--- src/rtl/axis_frame_gen.sv ---
`default_nettype none
// ============================================================================
// Module      : axis_frame_gen
// Description : AXI4-Stream frame generator emitting an incrementing byte
//               pattern. Define AXIS_FRAME_GEN_THROTTLE_EN for LFSR gaps.
// Revision    : 1.0 - initial release
// ============================================================================
module axis_frame_gen #(
    parameter int TDATA_BYTES = 4,
    parameter int TID_WIDTH   = 4,
    parameter int TDEST_WIDTH = 4,
    parameter int TUSER_WIDTH = 1,
    parameter int LEN_WIDTH   = 16
) (
    input  logic                     ACLK,
    input  logic                     ARESETn,
    input  logic                     start,
    input  logic [LEN_WIDTH-1:0]     frame_bytes,
    input  logic [7:0]               seed,
    input  logic [TID_WIDTH-1:0]     cfg_id,
    input  logic [TDEST_WIDTH-1:0]   cfg_dest,
    output logic                     TVALID,
    input  logic                     TREADY,
    output logic [8*TDATA_BYTES-1:0] TDATA,
    output logic [TDATA_BYTES-1:0]   TSTRB,
    output logic [TDATA_BYTES-1:0]   TKEEP,
    output logic                     TLAST,
    output logic [TID_WIDTH-1:0]     TID,
    output logic [TDEST_WIDTH-1:0]   TDEST,
    output logic [TUSER_WIDTH-1:0]   TUSER,
    output logic                     busy,
    output logic                     done,
    output logic [31:0]              frame_count
);

    localparam int c_DATA_W = 8 * TDATA_BYTES;

    typedef enum logic [0:0] {
        ST_IDLE = 1'b0,
        ST_SEND = 1'b1
    } state_t;

    state_t                   r_state,       w_state;
    logic [LEN_WIDTH-1:0]     r_remaining,   w_remaining;
    logic [7:0]               r_base,        w_base;
    logic                     r_tvalid,      w_tvalid;
    logic [c_DATA_W-1:0]      r_tdata,       w_tdata;
    logic [TDATA_BYTES-1:0]   r_tkeep,       w_tkeep;
    logic                     r_tlast,       w_tlast;
    logic [TID_WIDTH-1:0]     r_tid,         w_tid;
    logic [TDEST_WIDTH-1:0]   r_tdest,       w_tdest;
    logic                     r_done,        w_done;
    logic [31:0]              r_frame_count, w_frame_count;

    logic                     w_hs;
    logic                     w_gap;
    logic [LEN_WIDTH-1:0]     w_rem_next;
    logic [7:0]               w_base_next;

    // Bytes at or beyond the remaining count are zeroed so partial beats are clean.
    function automatic logic [c_DATA_W-1:0] beat_data(input logic [7:0] base,
                                                      input logic [LEN_WIDTH-1:0] rem);
        logic [c_DATA_W-1:0] d;
        d = '0;
        for (int i = 0; i < TDATA_BYTES; i++) begin
            if (32'(rem) > 32'(i)) d[8*i +: 8] = base + 8'(i);
        end
        return d;
    endfunction

    function automatic logic [TDATA_BYTES-1:0] beat_keep(input logic [LEN_WIDTH-1:0] rem);
        logic [TDATA_BYTES-1:0] k;
        k = '0;
        for (int i = 0; i < TDATA_BYTES; i++) begin
            k[i] = (32'(rem) > 32'(i));
        end
        return k;
    endfunction

`ifdef AXIS_FRAME_GEN_THROTTLE_EN
    logic [15:0] r_lfsr;

    always_ff @(posedge ACLK or negedge ARESETn) begin
        if (!ARESETn) begin
            r_lfsr <= 16'hACE1;
        end else begin
            r_lfsr <= {r_lfsr[0] ^ r_lfsr[2] ^ r_lfsr[3] ^ r_lfsr[5], r_lfsr[15:1]};
        end
    end

    assign w_gap = r_lfsr[0];
`else
    assign w_gap = 1'b0;
`endif

    assign w_hs        = r_tvalid & TREADY;
    // Only consumed when more than one beat remains, so the subtraction cannot wrap.
    assign w_rem_next  = r_remaining - LEN_WIDTH'(TDATA_BYTES);
    assign w_base_next = r_base + 8'(TDATA_BYTES);

    always_comb begin
        w_state       = r_state;
        w_remaining   = r_remaining;
        w_base        = r_base;
        w_tvalid      = r_tvalid;
        w_tdata       = r_tdata;
        w_tkeep       = r_tkeep;
        w_tlast       = r_tlast;
        w_tid         = r_tid;
        w_tdest       = r_tdest;
        w_done        = 1'b0;
        w_frame_count = r_frame_count;

        case (r_state)
            ST_IDLE: begin
                if (start) begin
                    w_tid   = cfg_id;
                    w_tdest = cfg_dest;
                    if (frame_bytes == '0) begin
                        w_done = 1'b1;
                    end else begin
                        w_state     = ST_SEND;
                        w_remaining = frame_bytes;
                        w_base      = seed;
                        w_tvalid    = 1'b1;
                        w_tdata     = beat_data(seed, frame_bytes);
                        w_tkeep     = beat_keep(frame_bytes);
                        w_tlast     = (32'(frame_bytes) <= 32'(TDATA_BYTES));
                    end
                end
            end
            ST_SEND: begin
                if (w_hs) begin
                    if (r_tlast) begin
                        w_state       = ST_IDLE;
                        w_tvalid      = 1'b0;
                        w_tlast       = 1'b0;
                        w_done        = 1'b1;
                        w_frame_count = r_frame_count + 32'd1;
                    end else begin
                        w_remaining = w_rem_next;
                        w_base      = w_base_next;
                        w_tvalid    = ~w_gap;
                        w_tdata     = beat_data(w_base_next, w_rem_next);
                        w_tkeep     = beat_keep(w_rem_next);
                        w_tlast     = (32'(w_rem_next) <= 32'(TDATA_BYTES));
                    end
                end else if (!r_tvalid) begin
                    w_tvalid = 1'b1;
                end
            end
            default: w_state = ST_IDLE;
        endcase
    end

    always_ff @(posedge ACLK or negedge ARESETn) begin
        if (!ARESETn) begin
            r_state       <= ST_IDLE;
            r_remaining   <= '0;
            r_base        <= '0;
            r_tvalid      <= 1'b0;
            r_tdata       <= '0;
            r_tkeep       <= '0;
            r_tlast       <= 1'b0;
            r_tid         <= '0;
            r_tdest       <= '0;
            r_done        <= 1'b0;
            r_frame_count <= '0;
        end else begin
            r_state       <= w_state;
            r_remaining   <= w_remaining;
            r_base        <= w_base;
            r_tvalid      <= w_tvalid;
            r_tdata       <= w_tdata;
            r_tkeep       <= w_tkeep;
            r_tlast       <= w_tlast;
            r_tid         <= w_tid;
            r_tdest       <= w_tdest;
            r_done        <= w_done;
            r_frame_count <= w_frame_count;
        end
    end

    assign TVALID      = r_tvalid;
    assign TDATA       = r_tdata;
    assign TKEEP       = r_tkeep;
    assign TSTRB       = r_tkeep;
    assign TLAST       = r_tlast;
    assign TID         = r_tid;
    assign TDEST       = r_tdest;
    assign TUSER       = '0;
    assign busy        = (r_state == ST_SEND);
    assign done        = r_done;
    assign frame_count = r_frame_count;

endmodule
`default_nettype wire

--- config.mk ---
export PLATFORM = asap7
export DESIGN_NAME = axis_frame_gen
export DESIGN_NICKNAME = d
export VERILOG_FILES = /design/src/rtl/axis_frame_gen.sv
export SDC_FILE = /design/constraint.sdc
export NUM_CORES = 1
export LEC_CHECK = 0
export BUFFER_PORTS_ARGS = -buffer_cell BUFx2_ASAP7_75t_R
export CORE_ASPECT_RATIO = 1.1
export CORE_MARGIN = 3
export CORE_UTILIZATION = 35
export CORNER = TC
export DETAILED_ROUTE_END_ITERATION = 12
export GPL_TIMING_DRIVEN = 0
export HOLD_SLACK_MARGIN = 6.0
export PLACE_DENSITY_LB_ADDON = 0.15
export SLEW_MARGIN = 10
export SYNTH_ARGS = -nofsm -noshare
export SYNTH_HDL_FRONTEND = slang
export SYNTH_SLANG_ARGS = --single-unit
--- constraint.sdc ---
# times in ps, capacitances in fF
create_clock -name ACLK -period 410 [get_ports ACLK]
set_clock_uncertainty 10 [all_clocks]
set_input_delay 41 -clock ACLK [delete_from_list [all_inputs] [get_ports ACLK]]
set_output_delay 41 -clock ACLK [all_outputs]
set_load 5 [all_outputs]
==> flow_summary.ini, run 1 <==
[run_status]
status = finished clean

[detailed_routing]
via_count = 7479
wl_m3_mm = 1.27
wl_m2_mm = 1.05
drc = 0
wire_per_inst_um = 2.48
m4_length_um = 257
top_layer_used = M5
vias_per_cell = 6.86
ant_nets = 0
finalWirelength_mm = 2.71
firstDrtPassIters = 4
drt_first_iter_violations = 208

[timing]
rsz0062_at_grt = no
post-route-period-util_pct = 95.0
tightest_slew_ps = 100
relSlewSlack_pct = 68.6
max_freq_ghz = 2.57
finalHoldViolations = 0
slew_viol_final = 0
period_needed_ps = 389
setup_viol = 0
setup_tns_ps = 0

[clocking]
clk_pin_slew_worst_paths_ps = 37
cts_buffer_depth = 2
htreeDepth = 3
clkSinkCount = 104
insertion_delay_ps = 72
numCtsBuffers = 9
ctsRootBufferMaster = BUFx4
cts_tree = built

[setup_path]
max_stage_delay_ps = 67
regToRegSetupSlack_ps = 21
cp_max_fo = 10
path_class = flop to flop
rr_startpoint = frame_count[0]$_DFFE_PN0P_
r2r-end = frame_count[25]$_DFFE_PN0P_
cp.arrival_ps = 433
rr_worst_depth = 7
cp-end-kind = flop
critPathRequiredTime_ps = 453
cp_slowest_cell = DFFASRHQNx1
worstPathCellList = OR2x2 -> OR5x1 -> OR4x1 -> OR4x1 -> BUFx3 -> OR4x1 -> XNOR2x2
crit_top_cell = OR4x1
cp-start-kind = flop

[floorplanning]
fp-row-count = 63
core-area_um2 = 266
fp.dieW_um = 21.7
initial_core_util_pct = 35.6
io_pins = 121
die_area_um2 = 504
die_h_um = 23.3

[worst_hold_path]
worstHoldPathCells = 4
min_to = r_remaining[11]$_DFFE_PN0P_
hold_path.class = input port to flop
worstHoldStart = frame_bytes[11]

[logic_synthesis]
ys_seq_elements = 104
synth_flop_cell = DFFASRHQNx1
synthArstFlopShare_pct = 100
synth_warnings = 1
yosysSeqAreaShare_pct = 41.6
syn_area_per_cell_um2 = 0.140
synth_area_um2 = 94.8
synthDistinctLibCells = 34
synth_top_area_share_pct = 41.6
yosys-top-cells-area = DFFASRHQNx1 (42%), XNOR2x2 (8.5%), AND3x1 (5.1%)
synth.largest_area_cell = DFFASRHQNx1
netlist_instances = 678

[place]
dp_hpwl_mm = 2.10
gp_congestion = 0.571
io_buffers = 116

[cells_and_area]
antennaDiodeCount = 0
fin_nets = 996
fin_util_pct = 44.2
drive_gt1_share_pct = 38.8
fillers = 1483
area_growth_pct = 24.3

[global_route]
grt_pass1_wl_mm = 4.02
grt_max_degree = 52
grtUsageTotal_pct = 6.35
grt_pass1_vias = 6700
overflow = 0

[pwr]
max-vdd-ir-drop_v = 0.00270
leakagePower_uw = 0.0794
p_per_area_nw_per_um2 = 10500

[flow_run]
maxCapViolCount = 0
[layout by cell type, fill, tap and decap left out, drive strengths merged]
cell / n
OAI22: 2
OR5: 14
AO21: 48
AND2: 23
AO22: 10
AND5: 2
NAND3: 4
OA211: 9
OAI21: 10
XNOR2: 51
NAND2: 19
AOI211: 1
BUF: 224
OA21: 16
AO221: 31
OR3: 28
AND4: 11
AND3: 55
OR2: 20
NOR2: 14
AO32: 5
NOR3: 1
INV: 113
XOR2: 19
AOI21: 8
TIEHI: 104
CKINVDC: 1
AO222: 1
AO31: 3
DFFASRHQN: 104
OR4: 12
TIELO: 1
OA31: 1
[kinds of logic after synthesis]
logic type,Yosys count,share of synthesized area (%)
and+or+nand+nor,203,20.0
buffers and inverters,154,8.57
AOI/OAI and AO/OA,145,17.9
DFF,104,41.6
xor gates and xnor gates,70,11.9
other,2,0.0923
[layout make-up]
class                      instances  area, um2  share of cell area (%)
tie                              105       4.59                    3.90
clock inverter                     7      0.991                   0.842
tap                              126       3.67                    3.12
buffer                            47       3.44                    2.92
clock buffer                       9      0.919                   0.780
sequential                       104       39.4                    33.5
inverter                         107       4.69                    3.99
timing repair buffer             168       12.9                    11.0
multi-input combinational        418       47.1                    40.0
[synthesized netlist by cell type (all sizes together) (5+ instances only)]
cell and count:
NAND2 19, AO22 10, XOR2 19, AND4 11, AND2 23, INV 107
OR2 20, OR5 14, AO221 31, AO21 48, OAI21 10, NOR2 14
XNOR2 51, AOI21 8, AO32 5, AND3 55, OA21 16, OR3 28
DFFASRHQN 104, OR4 12, BUF 47, OA211 9
[worst max-delay path by stage]
stage	slack, ps	startpoint	end
floorplan	36	frame_count[0]$_DFFE_PN0P_	frame_count[31]$_DFFE_PN0P_
global placement	15	frame_bytes[15]	r_remaining[13]$_DFFE_PN0P_
detailed placement	14	frame_bytes[15]	r_remaining[13]$_DFFE_PN0P_
CTS	11	frame_count[0]$_DFFE_PN0P_	frame_count[25]$_DFFE_PN0P_
global route	6	frame_count[0]$_DFFE_PN0P_	frame_count[25]$_DFFE_PN0P_
finish	21	frame_count[0]$_DFFE_PN0P_	frame_count[25]$_DFFE_PN0P_
[metrics by stage]
step	setup slack, ps	total power, uW	hold WS (ps)	cells	cell area, um2
final	20.6	1240	9.66	1091	118
after global routing	6.18	1290	6.91	1091	118
after CTS	11.1	1240	6.18	1088	118
after detailed placement	14.0	1070	44.5	1025	112
after global placement	15.4	1060	56.0	1023	111
after floorplan	35.7	919	9.84	781	99.3
[worst max-delay path: cells and delay by family, from the launching register on]
kind	cells	cell delay [ps]
buf+inv	1	28
simple gates	5	234
xor+xnor	1	30
flops	1	67
[where the power goes]
group	internal, uW	switching [uW]
clock	52.0	119
sequential	376	53.8
combinational	286	349
total	714	522
[registers in the layout, summed over array words and instances, names as in the netlist]
| register | flops |
|---|---|
| frame_count | 32 |
| busy | 1 |
| TKEEP | 4 |
| TDATA | 32 |
| TID | 4 |
| TVALID | 1 |
| r_base | 8 |
| done | 1 |
| TDEST | 4 |
| r_remaining | 16 |
| TLAST | 1 |
[per-layer routing]
| metal | GRT usage [%] | vias to the layer above |
|---|---|---|
| M4 | 2.37 | 77 |
| M7 | 0 | - |
| M5 | 2.15 | 0 |
| M1 | - | 2767 |
| M6 | 0 | 0 |
| M2 | 13.9 | 4230 |
| M3 | 12.4 | 405 |
[timing repair]
action	in CTS	in global routing
setup endpoints to repair	0	4
endpoints found under the hold margin	78	2
resized for setup	0	1
hold buffers	47	2
setup buffers	0	1
No activity file was read; power rests on OpenSTA's default activity.
==> run 2, diff against run 1 <==
--- a/config.mk
+++ b/config.mk
@@ -5,6 +5,7 @@
 export SDC_FILE = /design/constraint.sdc
 export NUM_CORES = 1
 export LEC_CHECK = 0
+export ABC_AREA = 1
 export BUFFER_PORTS_ARGS = -buffer_cell BUFx2_ASAP7_75t_R
 export CORE_ASPECT_RATIO = 1.1
 export CORE_MARGIN = 3
==> constraint.sdc (replaced) <==
# times in ps, capacitances in fF
create_clock -name ACLK -period 483 [get_ports ACLK]
set_clock_uncertainty 10 [all_clocks]
set_input_delay 48.3 -clock ACLK [delete_from_list [all_inputs] [get_ports ACLK]]
set_output_delay 48.3 -clock ACLK [all_outputs]
set_load 5 [all_outputs]
==> flow_summary.ini, run 2 <==
[run_status]
status = finished clean

[logic_synthesis]
synth_warnings = 1
syn_area_per_cell_um2 = 0.128
synth_top_area_share_pct = 37.6
synth_area_um2 = 105
synth.largest_area_cell = DFFASRHQNx1
synthDistinctLibCells = 31
yosysMostFrequentCell = INVx1
yosys-top-cells-area = DFFASRHQNx1 (38%), NOR2x1 (9.5%), XOR2x2 (8.0%)
synthArstFlopShare_pct = 100
ys_seq_elements = 104
synth_flop_cell = DFFASRHQNx1
synth.top_cells.by_count = INVx1 (133), NOR2x1 (114), DFFASRHQNx1 (104)
netlist_instances = 821
yosysSeqAreaShare_pct = 37.6

[clocking]
clkSinkCount = 104
cts_tree = built
numCtsBuffers = 9
clk_pin_slew_worst_paths_ps = 31
htreeDepth = 3
insertion_delay_ps = 71
cts_setup_buffers = 0
ctsRootBufferMaster = BUFx4
cts_buffer_depth = 2

[timing]
setup_tns_ps = 0
setup_viol = 0
period_needed_ps = 406
tightest_slew_ps = 173
rsz0062_at_grt = no
finalHoldViolations = 0
holdWs_ps = 10.7
slew_viol_final = 0
max_freq_ghz = 2.46
relSlewSlack_pct = 45.8
post-route-period-util_pct = 84.1

[detailed_routing]
finalWirelength_mm = 2.74
drc = 0
m4_length_um = 276
ant_nets = 0
via_count = 7773
firstDrtPassIters = 3
wire_per_inst_um = 2.25
drt_first_iter_violations = 89
vias_per_cell = 6.39
wl_m2_mm = 1.08
wl_m3_mm = 1.29

[pwr]
max-vdd-ir-drop_v = 0.00439
p_per_area_nw_per_um2 = 13100
leakagePower_uw = 0.0876

[global_route]
grt_pass1_vias = 7058
grt_max_degree = 38
grtUsageTotal_pct = 6.00
grt_pass1_wl_mm = 4.08
overflow = 0

[floorplanning]
fp.dieW_um = 22.5
core-area_um2 = 293
initial_core_util_pct = 35.7
die_h_um = 24.1
die_area_um2 = 543
fp-row-count = 66
io_pins = 121

[setup_path]
cp.arrival_ps = 447
cp_max_fo = 9
cp-start-kind = flop
critPathRequiredTime_ps = 524
path_class = flop to flop
regToRegSetupSlack_ps = 77
critPathLaunch = r_remaining[7]$_DFFE_PN0P_
cp-end-kind = flop
rr_startpoint = r_remaining[7]$_DFFE_PN0P_

[place]
gp_congestion = 0.564
dp_hpwl_mm = 2.21
io_buffers = 118
place_area_um2 = 122

[cells_and_area]
antennaDiodeCount = 0
final_common_cell = BUFx2
fin_nets = 1116
drive_gt1_share_pct = 30.0
area_growth_pct = 20.2
fin_area_um2 = 126
most-common-layout-cells = BUFx2 (166), INVx1 (133), NOR2x1 (114), DFFASRHQNx1 (104), TIEHIx1 (104)

[worst_hold_path]
worstHoldStart = seed[0]
hold_path.class = input port to flop

[flow_run]
maxCapViolCount = 0
## run 2: cell types whose count changed after synthesis, moves of 14 or more
cell and change:
OR3x1 -19, OAI21x1 +14, OA21x2 +24, AO221x1 -31, INVx1 +26, NAND2x1 +74
NOR2x1 +100, OR2x2 -19, XNOR2x2 -46, AOI21x1 +40, BUFx2 -23, XOR2x2 +33
AND3x1 -14
## run 2: repair_timing
item                                   in CTS  in global routing
endpoints found under the hold margin      56                  2
hold buffers                               23                  2
gates resized for setup                     0                  0
## run 2: stage by stage
step           setup WS (ps)  power, uW  instances  util, %
2_1_floorplan            129       1310        924        -
3_3_place_gp            75.5       1520       1174     41.5
3_5_place_dp            75.3       1520       1176     41.7
4_1_cts                 75.5       1670       1215     42.9
5_1_grt                 54.4       1720       1217     42.9
6_report                76.8       1650       1217     42.9
## run 2: layout make-up
type | instances | area, um2
clock buffers | 12 | 1.37
fillers | 1657 | 168
inverters | 136 | 5.99
tie cells | 105 | 4.59
multi-input cells | 547 | 56.7
plain buffers | 32 | 2.58
repair buffers | 145 | 11.1
well taps | 132 | 3.85
clock inverters | 4 | 0.321
flip-flops and latches | 104 | 39.4
## run 2: layer usage
metal / track usage [%] / part of all wire (%) / vias up
M3: 11.7 / 47 / 334
M2: 13.2 / 39 / 4375
M7: 0 / 0 / -
M1: - / - / 2990
M5: 1.59 / 3.5 / 0
M6: 0 / 0 / 0
M4: 2.75 / 10 / 74
## run 2: power breakdown
group	switching [uW]	internal, uW	total (uW)
sequential	54.6	363	418
combinational	667	417	1080
clock	88.7	55.3	144
total	810	835	1650
## run 2: kinds of logic (layout without fill, tap and decap cells)
group / after synthesis / after routing / share of synthesized area [%]
buffers and inverters: 168 / 329 / 8.18
AOI/OAI and AO/OA: 171 / 171 / 17.2
and+or+nand+nor: 320 / 320 / 28.3
DFF: 104 / 104 / 37.6
other: 2 / 105 / 0.0835
xor gates and xnor gates: 56 / 56 / 8.57
## run 2: path summary, 6_finish.rpt
path / cells after the start / to
max in group asynchronous: 4 / TDEST[2]$_DFFE_PN0P_
hold / removal: 3 / TDATA[24]$_DFFE_PN0P_
hold reg to reg: 1 / TVALID$_DFFE_PN0P_
setup / recovery: 11 / TDATA[27]$_DFFE_PN0P_
min in group asynchronous: 4 / frame_count[25]$_DFFE_PN0P_
setup reg to reg: 11 / TDATA[27]$_DFFE_PN0P_
## run 2: worst max-delay path, stage by stage, from the launching register on
cell and delay (ps):
DFFASRHQNx1 87, NAND2x1 39, NOR2x1 26, NAND2x2 24, INVx2 10, NAND2x1 11, XOR2x2 31, NAND2x2 16
NOR2x2 24, AOI21x1 62, NAND2x1 27, AOI21x1 16
==> run 3, diff against run 2 <==
==> constraint.sdc (replaced) <==
# times in ps, capacitances in fF
create_clock -name ACLK -period 430 [get_ports ACLK]
set_clock_uncertainty 10 [all_clocks]
set_input_delay 43 -clock ACLK [delete_from_list [all_inputs] [get_ports ACLK]]
set_output_delay 43 -clock ACLK [all_outputs]
set_load 5 [all_outputs]
==> flow_summary.ini, run 3 (synthesis gave the netlist of run 2 again) <==
[run_status]
status = finished clean

[timing]
slew_viol_final = 0
setup_tns_ps = 0
finalHoldViolations = 0
max_freq_ghz = 2.46
period_needed_ps = 406
relSlewSlack_pct = 45.9
setup_viol = 0
layout_setup_ws_ps = 23.8
rsz0062_at_grt = no
post-route-period-util_pct = 94.5
tightest_slew_ps = 173

[cells_and_area]
final_common_cell = BUFx2
drive_gt1_share_pct = 31.0
most-common-layout-cells = BUFx2 (182), INVx1 (133), NOR2x1 (114), DFFASRHQNx1 (104), TIEHIx1 (104)
fin_nets = 1132
fin_area_um2 = 127
area_growth_pct = 21.3
antennaDiodeCount = 0

[detailed_routing]
ant_nets = 0
drc = 0
wire_per_inst_um = 2.23
via_count = 7826
drt_first_iter_violations = 114
vias_per_cell = 6.35
firstDrtPassIters = 4
finalWirelength_mm = 2.75

[clocking]
htreeDepth = 3
numCtsBuffers = 9
insertion_delay_ps = 71
cts_buffer_depth = 2
clkSinkCount = 104
ctsRootBufferMaster = BUFx4
cts_tree = built
clk_pin_slew_worst_paths_ps = 29

[floorplanning]
die_h_um = 24.1
io_pins = 121
fp.dieW_um = 22.5
initial_core_util_pct = 35.7
die_area_um2 = 543
core-area_um2 = 293
fp-row-count = 66

[setup_path]
critPathTopFamily = simple AND/OR/NAND/NOR gates
cp-end-kind = flop
worstPathCellList = NAND2x1 -> NOR2x1 -> NAND2x2 -> INVx2 -> NAND2x1 -> XOR2x2 -> NAND2x2 -> NOR2x2 -> AOI21x1 -> NAND2x1 -> AOI21x1
cp.arrival_ps = 448
rr_worst_depth = 11
regToRegSetupSlack_ps = 24
rr_startpoint = r_remaining[7]$_DFFE_PN0P_
max_stage_delay_ps = 87
cp_slowest_cell = DFFASRHQNx1
crit_top_cell = NAND2x1
cp-start-kind = flop
r2r-end = TDATA[27]$_DFFE_PN0P_
cp_max_fo = 9
path_class = flop to flop
cp.depth = 11
critPathRequiredTime_ps = 471
crit_buf_inv = 1

[pwr]
seqPwrFrac_pct = 25.4
clkPwrFrac_pct = 8.7
leakagePower_uw = 0.0887
p_switching_uw = 911
internal-power_uw = 940
max-vdd-ir-drop_v = 0.00493
p_per_area_nw_per_um2 = 14600
combinationalPowerShare_pct = 65.9
swShare_pct = 49.2

[worst_hold_path]
worstHoldStart = frame_bytes[5]
hold_path.class = input port to flop
min_to = r_remaining[5]$_DFFE_PN0P_
worstHoldPathCells = 4

[flow_run]
maxCapViolCount = 0

[global_route]
grt_pass1_vias = 7159
grt_max_degree = 38
grtUsageTotal_pct = 6.04
overflow = 0
grt_pass1_wl_mm = 4.11

[place]
io_buffers = 118
gp_congestion = 0.564
place_area_um2 = 122
pre_cts_slack_ps = 22.3
dp_hpwl_mm = 2.21
run 3: worst max-delay path by stage:
stage | start | endpoint
after global placement | r_remaining[7]$_DFFE_PN0P_ | TDATA[27]$_DFFE_PN0P_
after global routing | r_remaining[7]$_DFFE_PN0P_ | TDATA[27]$_DFFE_PN0P_
final | r_remaining[7]$_DFFE_PN0P_ | TDATA[27]$_DFFE_PN0P_
after detailed placement | r_remaining[7]$_DFFE_PN0P_ | TDATA[27]$_DFFE_PN0P_
after floorplan | r_remaining[7]$_DFFE_PN0P_ | TDATA[10]$_DFFE_PN0P_
after CTS | r_remaining[7]$_DFFE_PN0P_ | TDATA[27]$_DFFE_PN0P_
run 3: stage by stage:
step / total power [uW] / hold WS [ps] / util, % / cells
after global routing: 1940 / 6.19 / 43.3 / 1233
after global placement: 1700 / 46.2 / 41.5 / 1174
after floorplan: 1470 / 11.8 / - / 924
after detailed placement: 1710 / 46.7 / 41.7 / 1176
final: 1850 / 11.7 / 43.3 / 1233
after CTS: 1870 / 6.01 / 43.3 / 1232
run 3: worst reg2reg max path: stages (launching register included):
cell	delay, ps
DFFASRHQNx1	87
NAND2x1	40
NOR2x1	26
NAND2x2	24
INVx2	11
NAND2x1	11
XOR2x2	31
NAND2x2	16
NOR2x2	24
AOI21x1	64
NAND2x1	29
AOI21x1	17
run 3: what timing repair did:
| item | 4_1_cts | 5_1_grt |
|---|---|---|
| hold buffers | 40 | 1 |
| hold endpoints to repair | 66 | 1 |
| gates resized for setup | 0 | 0 |
| setup buffers | 0 | 0 |
run 3: final cells by class:
class                   instances  area [um2]
tie cells                     105        4.59
flip-flops and latches        104        39.4
inverters                     136        5.99
repair buffers                161        12.3
clock inverters                 4       0.321
multi-input cells             547        56.7
plain buffers                  32        2.58
clock buffers                  12        1.37
fillers                      1664         166
well taps                     132        3.85
run 3: power by group through the flow:
stage | Sequential [uW] | Combinational, uW | Clock (uW)
2_1_floorplan | 472 | 998 | 0
3_3_place_gp | 480 | 1220 | 0
3_5_place_dp | 479 | 1230 | 0
4_1_cts | 471 | 1240 | 166
5_1_grt | 476 | 1290 | 174
6_report | 470 | 1220 | 162
run 3: per-layer routing:
metal / up-vias / wire (um) / global-route usage [%]
M7: - / 0 / 0
M6: 0 / 0 / 0
M5: 0 / 85 / 1.46
M4: 78 / 280 / 2.75
M3: 351 / 1310 / 11.9
M2: 4375 / 1080 / 13.2
M1: 3022 / - / -
